**src/rtl/muldiv_pkg.sv**
```systemverilog
// Shared definitions for the RV32M execute unit: funct3 codes, FSM encoding and
// operand-class helpers. Build option MULDIV_DIV_EN enables the iterative divider.
package muldiv_pkg;

   localparam int XLEN_DEFAULT = 32;

   localparam logic [2:0] F3_MUL    = 3'b000;
   localparam logic [2:0] F3_MULH   = 3'b001;
   localparam logic [2:0] F3_MULHSU = 3'b010;
   localparam logic [2:0] F3_MULHU  = 3'b011;
   localparam logic [2:0] F3_DIV    = 3'b100;
   localparam logic [2:0] F3_DIVU   = 3'b101;
   localparam logic [2:0] F3_REM    = 3'b110;
   localparam logic [2:0] F3_REMU   = 3'b111;

   typedef enum logic [1:0] {
      IDLE = 2'd0,
      MUL  = 2'd1,
      DIV  = 2'd2,
      DONE = 2'd3
   } muldiv_state_e;

   // rs1 is treated as signed by MULH, MULHSU, DIV and REM; rs2 by MULH, DIV and REM.
   function automatic logic aSigned(input logic [2:0] f3);
      return (f3 == F3_MULH) || (f3 == F3_MULHSU) || (f3 == F3_DIV) || (f3 == F3_REM);
   endfunction

   function automatic logic bSigned(input logic [2:0] f3);
      return (f3 == F3_MULH) || (f3 == F3_DIV) || (f3 == F3_REM);
   endfunction

   function automatic logic isMulHigh(input logic [2:0] f3);
      return (f3 == F3_MULH) || (f3 == F3_MULHSU) || (f3 == F3_MULHU);
   endfunction

   function automatic logic isDivOp(input logic [2:0] f3);
      return (f3 == F3_DIV) || (f3 == F3_DIVU) || (f3 == F3_REM) || (f3 == F3_REMU);
   endfunction

   function automatic logic isRemOp(input logic [2:0] f3);
      return (f3 == F3_REM) || (f3 == F3_REMU);
   endfunction

endpackage

```
**src/rtl/divider_core.sv**
```systemverilog
// Iterative radix-2 restoring divider on unsigned magnitudes, one quotient bit per step.
// quotient/remainder show the value after the current step; they are final when last_iter is high.
module divider_core #(
   parameter int XLEN = 32
) (
   input  logic            clk,
   input  logic            reset,
   input  logic            load,
   input  logic            step,
   input  logic [XLEN-1:0] dividend,
   input  logic [XLEN-1:0] divisor,
   output logic [XLEN-1:0] quotient,
   output logic [XLEN-1:0] remainder,
   output logic            last_iter
);

   localparam int CW = $clog2(XLEN);

   logic [XLEN-1:0] quoReg;
   logic [XLEN-1:0] remReg;
   logic [XLEN-1:0] divReg;
   logic [CW-1:0]   cnt;
   logic [XLEN:0]   shifted;
   logic [XLEN:0]   diff;

   // quoReg starts as the dividend and fills with quotient bits from the right.
   assign shifted   = {remReg, quoReg[XLEN-1]};
   assign diff      = shifted - {1'b0, divReg};
   assign quotient  = {quoReg[XLEN-2:0], ~diff[XLEN]};
   assign remainder = diff[XLEN] ? shifted[XLEN-1:0] : diff[XLEN-1:0];
   assign last_iter = step && (cnt == CW'(XLEN - 1));

   always_ff @(posedge clk or negedge reset) begin
      if (!reset) begin
         quoReg <= '0;
         remReg <= '0;
         divReg <= '0;
         cnt    <= '0;
      end else if (load) begin
         quoReg <= dividend;
         remReg <= '0;
         divReg <= divisor;
         cnt    <= '0;
      end else if (step) begin
         quoReg <= quotient;
         remReg <= remainder;
         cnt    <= cnt + CW'(1);
      end
   end

endmodule

```
**src/rtl/muldiv_unit.sv**
```systemverilog
// RV32M execute unit: pipelined multiplier, optional iterative divider, stall/done FSM.
// Define MULDIV_DIV_EN to build the divider; otherwise divide ops finish at once with result 0.
module muldiv_unit
   import muldiv_pkg::*;
#(
   parameter int XLEN       = XLEN_DEFAULT,
   parameter int MUL_STAGES = 2
) (
   input  logic            clk,
   input  logic            reset,
   input  logic            startE,
   input  logic [2:0]      funct3E,
   input  logic [XLEN-1:0] SrcAE,
   input  logic [XLEN-1:0] SrcBE,
   input  logic            FlushE,
   output logic            stall_req,
   output logic            busy,
   output logic            done,
   output logic [XLEN-1:0] result,
   output muldiv_state_e   stateDbg
);

   muldiv_state_e state, stateNext;

   logic [2:0]        opReg;
   logic [2:0]        mulCnt;
   logic              startIdle;
   logic              mulLast;
   logic [2*XLEN-1:0] mulA;
   logic [2*XLEN-1:0] mulB;
   logic [2*XLEN-1:0] product;
   logic [2*XLEN-1:0] mulPipe [MUL_STAGES];
   logic [XLEN-1:0]   mulResult;
   logic              divFast;
   logic              divLast;
   logic [XLEN-1:0]   fastResult;
   logic [XLEN-1:0]   divResult;

   assign startIdle = (state == IDLE) && startE;

   // Sign-extending to 2*XLEN makes the low 2*XLEN bits of a plain product
   // correct for every signedness combination.
   assign mulA    = {{XLEN{aSigned(funct3E) & SrcAE[XLEN-1]}}, SrcAE};
   assign mulB    = {{XLEN{bSigned(funct3E) & SrcBE[XLEN-1]}}, SrcBE};
   assign product = mulA * mulB;

   always_ff @(posedge clk or negedge reset) begin
      if (!reset) begin
         for (int i = 0; i < MUL_STAGES; i++) mulPipe[i] <= '0;
      end else if (startIdle || (state == MUL)) begin
         mulPipe[0] <= product;
         for (int i = 1; i < MUL_STAGES; i++) mulPipe[i] <= mulPipe[i-1];
      end
   end

   assign mulLast   = (mulCnt == 3'(MUL_STAGES - 1));
   assign mulResult = isMulHigh(opReg) ? mulPipe[MUL_STAGES-1][2*XLEN-1:XLEN]
                                       : mulPipe[MUL_STAGES-1][XLEN-1:0];

`ifdef MULDIV_DIV_EN
   logic            divSignA;
   logic            divSignB;
   logic            divLoad;
   logic            negQ;
   logic            negR;
   logic [XLEN-1:0] minNeg;
   logic [XLEN-1:0] dividendMag;
   logic [XLEN-1:0] divisorMag;
   logic [XLEN-1:0] quotient;
   logic [XLEN-1:0] remainder;

   assign divSignA    = aSigned(funct3E) & SrcAE[XLEN-1];
   assign divSignB    = bSigned(funct3E) & SrcBE[XLEN-1];
   assign dividendMag = divSignA ? -SrcAE : SrcAE;
   assign divisorMag  = divSignB ? -SrcBE : SrcBE;
   assign minNeg      = {1'b1, {(XLEN-1){1'b0}}};

   // Divide-by-zero and the signed overflow case have fixed answers; skip iteration.
   assign divFast    = (SrcBE == '0) || (aSigned(funct3E) && (SrcAE == minNeg) && (SrcBE == '1));
   assign fastResult = (SrcBE == '0) ? (isRemOp(funct3E) ? SrcAE : '1)
                                     : (isRemOp(funct3E) ? '0 : SrcAE);
   assign divLoad    = startIdle && isDivOp(funct3E) && !divFast;

   always_ff @(posedge clk or negedge reset) begin
      if (!reset) begin
         negQ <= 1'b0;
         negR <= 1'b0;
      end else if (divLoad) begin
         negQ <= divSignA ^ divSignB;
         negR <= divSignA;
      end
   end

   divider_core #(.XLEN(XLEN)) uDivider (
      .clk       (clk),
      .reset     (reset),
      .load      (divLoad),
      .step      (state == DIV),
      .dividend  (dividendMag),
      .divisor   (divisorMag),
      .quotient  (quotient),
      .remainder (remainder),
      .last_iter (divLast)
   );

   assign divResult = isRemOp(opReg) ? (negR ? -remainder : remainder)
                                     : (negQ ? -quotient : quotient);
`else
   assign divFast    = 1'b1;
   assign fastResult = '0;
   assign divLast    = 1'b0;
   assign divResult  = '0;
`endif

   always_comb begin
      stateNext = state;
      case (state)
         IDLE: begin
            if (startE) begin
               if (!isDivOp(funct3E)) stateNext = MUL;
               else if (divFast)      stateNext = DONE;
               else                   stateNext = DIV;
            end
         end
         MUL: begin
            if (FlushE)       stateNext = IDLE;
            else if (mulLast) stateNext = DONE;
         end
         DIV: begin
            if (FlushE)       stateNext = IDLE;
            else if (divLast) stateNext = DONE;
         end
         DONE:    stateNext = IDLE;
         default: stateNext = IDLE;
      endcase
   end

   // result only moves on entry to DONE, so a flush leaves the previous value intact.
   always_ff @(posedge clk or negedge reset) begin
      if (!reset) begin
         state  <= IDLE;
         opReg  <= '0;
         mulCnt <= '0;
         result <= '0;
      end else begin
         state <= stateNext;
         if (startIdle) opReg <= funct3E;
         if (state == MUL) mulCnt <= mulCnt + 3'd1;
         else              mulCnt <= '0;
         if (stateNext == DONE) begin
            case (state)
               MUL:     result <= mulResult;
               DIV:     result <= divResult;
               default: result <= fastResult;
            endcase
         end
      end
   end

   assign stall_req = startIdle || (state == MUL) || (state == DIV);
   assign busy      = (state != IDLE);
   assign done      = (state == DONE);
   assign stateDbg  = state;

endmodule

```
**config.mk**
```make
export PLATFORM = ihp-sg13g2
export DESIGN_NAME = muldiv_unit
export DESIGN_NICKNAME = d
export VERILOG_FILES = /design/src/rtl/muldiv_pkg.sv /design/src/rtl/divider_core.sv /design/src/rtl/muldiv_unit.sv
export SDC_FILE = /design/constraint.sdc
export NUM_CORES = 2
export LEC_CHECK = 0
export BUFFER_PORTS_ARGS = -buffer_cell sg13g2_buf_2
export CAP_MARGIN = 30
export CORE_ASPECT_RATIO = 0.8
export CORE_MARGIN = 22
export CORE_UTILIZATION = 55
export CTS_BUF_LIST = sg13g2_buf_16
export DETAILED_ROUTE_END_ITERATION = 12
export PLACE_DENSITY = 0.79
export SYNTH_ARGS = -nofsm -noshare
export SYNTH_HDL_FRONTEND = slang
export SYNTH_HIERARCHICAL = 1
export SYNTH_SLANG_ARGS = --single-unit
```
**constraint.sdc**
```tcl
create_clock -name clk -period 6.6 [get_ports clk]
set_input_delay 0.99 -clock clk [delete_from_list [all_inputs] [get_ports clk]]
set_output_delay 0.99 -clock clk [all_outputs]
set_load 0.01 [all_outputs]
```
# ---- Word level (Yosys, flattened, before mapping)
# Cells that the tools add are included.
dict set report op_classes {
  add_sub_neg 1
  mul 1
  eq_ne 14
  muxes 9
  bitwise_logic 2
  reduce_logical 15
}
# operator n
set op_table {}
lappend op_table {{multiplier 33 x 33 -> 64 bit} 1}
lappend op_table {{2-to-1 mux 32 bit} 2}
lappend op_table {{equality test 3 bit (second input constant)} 4}
lappend op_table {{logical OR 1 bit} 12}
lappend op_table {{2-to-1 mux 2 bit} 5}
lappend op_table {{equality test 3 x 1 -> 1 bit (second input constant)} 3}
lappend op_table {{equality test 3 x 2 -> 1 bit (second input constant)} 3}
lappend op_table {{case mux 2 bit (4 select lines)} 1}
lappend op_table {{equality test 2 bit (second input constant)} 3}
lappend op_table {{adder 3 x 1 -> 3 bit (second input constant)} 1}
lappend op_table {{2-to-1 mux 3 bit} 1}
lappend op_table {{bitwise AND 1 bit} 2}
lappend op_table {{equality test 2 x 1 -> 1 bit (second input constant)} 1}
lappend op_table {{zero test 2 bit} 1}
lappend op_table {{nonzero test 2 bit} 1}
lappend op_table {{logical AND 1 bit} 1}
dict set report word_totals {
  register_bits 168
  inputBits 71
  out_inout_bits 37
  word_cells 48
}

# ---- Logic depth before layout (Yosys ltp)
dict set report depth {
  ltp_word 8
  depth_mapped 54
}

# ---- Worst setup path before layout
# No wires, ideal clock.
dict set report synth_timing {
  path_type {input to register}
  startpoint {input port SrcBE[1]}
  endpoint {register mulPipe[127] (netlist bit)}
  setup_ns 0.127
  t_arrival_ns 6.029
  required_ns 6.473
  slack_ns 0.444
  path_stages 50
  cell_sequence {buf_8 -> buf_16 -> buf_8 -> buf_8 -> xnor2_1 -> xor2_1 -> buf_4 -> and2_1 -> o21ai_1 -> a221oi_1 -> xnor2_1 -> nand4_1 -> nand4_1 -> buf_1 -> xnor2_1 -> xor2_1 -> xnor2_1 -> mux2_2 -> [14 not listed] -> a221oi_1 -> buf_4 -> o21ai_1 -> nand4_1 -> a21oi_2 -> o21ai_1 -> a21oi_1 -> o21ai_1 -> buf_2 -> o21ai_1 -> a21o_1 -> a21oi_1 -> a22oi_1 -> o21ai_1 -> a21oi_2 -> a21oi_1 -> xnor2_1 -> o21ai_1}
}
dict set report synth_between {
  elab_chain_cells 1
}
# element line_no
set synth_rtl {}
lappend synth_rtl {{start: declaration} muldiv_unit.sv:14} ;# input logic [XLEN-1:0] SrcBE,
lappend synth_rtl {{multiplier 33 x 33 -> 64 bit} muldiv_unit.sv:45} ;# assign product = mulA * mulB;
lappend synth_rtl {{end: declaration} muldiv_unit.sv:32} ;# logic [2*XLEN-1:0] mulPipe [MUL_STAGES];
# No other way between the ends.
# A chain may end at the register's enable or synchronous reset.

# ---- Worst setup path after layout
dict set report layout_timing {
  startpoint {input port SrcAE[8]}
  endpoint {register mulPipe[126] (netlist bit)}
}
dict set report layout_between {
  elab_chain_cells 1
}
# element line_no
set layout_rtl {}
lappend layout_rtl {{start: declaration} muldiv_unit.sv:13} ;# input logic [XLEN-1:0] SrcAE,
lappend layout_rtl {{multiplier 33 x 33 -> 64 bit} muldiv_unit.sv:45}
# No other way between the ends.

==> out/results.tsv <==
stage	metric	value	unit
route	vias per cell	6.34	
timing	Tightest Pin Transition	0.561	ns
global_route	largest net degree at the start of global routing	17	
min_path	HP Class	flop to flop	
status	status	complete, but fails checks	
worst_setup_path	slowest CP cell	xnor2_1	
logic_synthesis	top cells by area, synth	xnor2_1 (21%), nand2_1 (11%), o21ai_1 (8.5%)	
clocking	CTS tree	built	
final_layout	area grow syn2layout	20.2	%
worst_setup_path	Worst path max stage delay	0.23	ns
logic_synthesis	top-area cell type share of the netlist area	20.9	%
route	remaining routing DRC violations	0	
timing	Worst Clk Skew	0.0127	ns
route	1st-iter DRT viols	7999	
clocking	Max Buffers Root-to-Sink	3	
final_layout	nets@finish	13400	
global_route	initial antenna violation count	1	
logic_synthesis	Yosys cell types	41	
worst_setup_path	maximum fanout along the worst path	8	
worst_setup_path	Crit. End Element	flop	
timing	final slew viol count	0	
timing	Hold WS	0.287	ns
route	Pre-antenna DRT Iters	5	
final_layout	Finished Layout Cells	13300	
clocking	Sink Count	168	
placed_design	Final HPWL DP	265000	um
clocking	clock root cell	buf_16	
final_layout	share of cells above drive strength 1	8.39	%
timing	final hold violations	0	
timing	Final min period	7.31	ns
clocking	CTS Hold Bufs	0	
timing	Max transition margin	77.6	%
floorplan	starting density of the core	55.5	%
logic_synthesis	top post-synthesis cells by count	nand2_1 (1725), xnor2_1 (1679), o21ai_1 (1088)	
worst_setup_path	most used cell, CP	o21ai_1	
floorplan	core area	210000	um2
timing	setup TNS	-6.50	ns
clocking	H-tree levels	5	
status	violated checks	fanout limit, setup timing	
final_layout	fill cell count	10100	
floorplan	die width	559	um
placed_design	Buffers on Ports	107	
logic_synthesis	Synth warnings	3	
logic_synthesis	Synth Instances	10500	
global_route	GRT overflow	0	
final_layout	Antenna Cells	0	
timing	RSZ-0062 raised after global routing	yes	
timing	setup slack after layout	-0.705	ns
logic_synthesis	syn avg cell area	11.1	um2
logic_synthesis	Post-synth top flop	dfrbpq_1	
worst_setup_path	CP required	6.76	ns
route	wire length per cell	25.1	um
floorplan	Die Ht	456	um
route	WL final	335000	um
placed_design	Inst Count DP	12800	
floorplan	tap cells	0	
final_layout	final core occ	66.8	%
global_route	Tot GR Track Use	15.4	%
timing	fmax	137	MHz
global_route	vias in the first global route	74100	
worst_setup_path	kind of critical path	input pin to flop	
job	max cap viols	0	
logic_synthesis	area of the mapped netlist	117000	um2
worst_setup_path	Worst setup SP type	input pin	
global_route	global-route wire length before repair	490000	um
floorplan	Top Ports	108	
floorplan	Rows	108	
floorplan	die area	255000	um2
worst_setup_path	CP arrival	7.47	ns
logic_synthesis	Synth Register Bits	168	
logic_synthesis	most frequent cell after synthesis	nand2_1	
route	post-route ant nets	0	
logic_synthesis	sequential-to-total area share from yosys stat	7.05	%
clocking	CTS Buf Count	49	
logic_synthesis	Post-Syn Nets	10600	
placed_design	gp weighted congestion	0.537	
logic_synthesis	cell taking the most area after synthesis	xnor2_1	
timing	max-fanout violation count	1	
timing	crit share post-route	111	%
clocking	Clock transition at path regs	0.02	ns
clocking	clock latency on the worst-skew pair	0.29	ns
timing	Final setup viols	14	
route	routed via count	84600	
-- timing repair --
action | in CTS | in global routing
resized for setup | 63 | 315
pin swaps | 137 | 442
setup buffers | 178 | 299
endpoints found under the setup margin | 12 | 19
-- path summary, 6_finish.rpt --
kind                                   start      endpoint  slack [ns]  depth (start not counted)
worst min-delay path            mulPipe[122]  mulPipe[122]        0.29                          2
worst max-delay path                SrcAE[8]  mulPipe[126]       -0.71                         52
worst max register to register      opReg[0]    result[17]        4.52                          7
min in group asynchronous              reset    result[14]        0.91                          1
worst min register to register  mulPipe[122]  mulPipe[122]        0.29                          2
max in group asynchronous              reset    mulPipe[3]        4.33                          6
-- kinds of logic after synthesis --
| group | share of synthesized area (%) |
|---|---|
| flip-flops | 7.05 |
| AND/OR/NAND/NOR | 29.5 |
| AO/OA/AOI/OAI | 19.1 |
| buffers and inverters | 14.5 |
| XOR/XNOR | 27.4 |
| multiplexers | 2.44 |
-- layer usage --
layer   track usage, %  vias up  routed length, um
Metal1               -    40000                  -
Metal2            37.7    37500             150000
Metal3            22.5     6941             132000
Metal4            3.11      186              51100
Metal5           0.149        -               1660
-- through the flow --
stage | worst slack (ns) | cell area, um2
floorplan | 0.444 | 117000
global placement | -0.714 | 133000
detailed placement | -1.11 | 133000
CTS | -0.209 | 137000
global route | -0.971 | 140000
finish | -0.705 | 140000
-- critical path: cells and delay by family --
family,cells,cell delay [ns]
AOI/OAI and AO/OA,19,2.23
xor gates and xnor gates,8,1.34
buffers and inverters,18,1.88
and+or+nand+nor,7,1.00
-- flip-flops by register name (all words and copies together), names as in the netlist --
name	count
result	32
stateDbg	2
mulCnt	3
mulPipe	128
opReg	3
-- cell type report --
| cell class | instances | area (um2) | share of cell area [%] |
|---|---|---|---|
| Sequential cell | 168 | 8230 | 5.86 |
| Clock buffer | 49 | 2220 | 1.58 |
| Inverter | 276 | 1520 | 1.08 |
| Clock inverter | 8 | 43.5 | 0.0310 |
| Multi-Input combinational cell | 8711 | 92300 | 65.8 |
| Timing Repair Buffer | 4132 | 36000 | 25.7 |
-- cell usage in the layout, fill, tap and decap left out, types with 202 or more instances in the layout --
master and n:
inv_1 277, or2_1 262, a21o_1 253, buf_8 202, nand2_1 1688, nand3_1 257
buf_2 515, nand4_1 242, buf_1 3275, nor2_1 601, a21oi_1 515, and2_1 308
o21ai_1 1088, xnor2_1 1679, a22oi_1 251, xor2_1 524
Power is left out: the tool's default activity adds up to more than one toggle a clock period on the data nets, which glitch-free logic cannot reach.
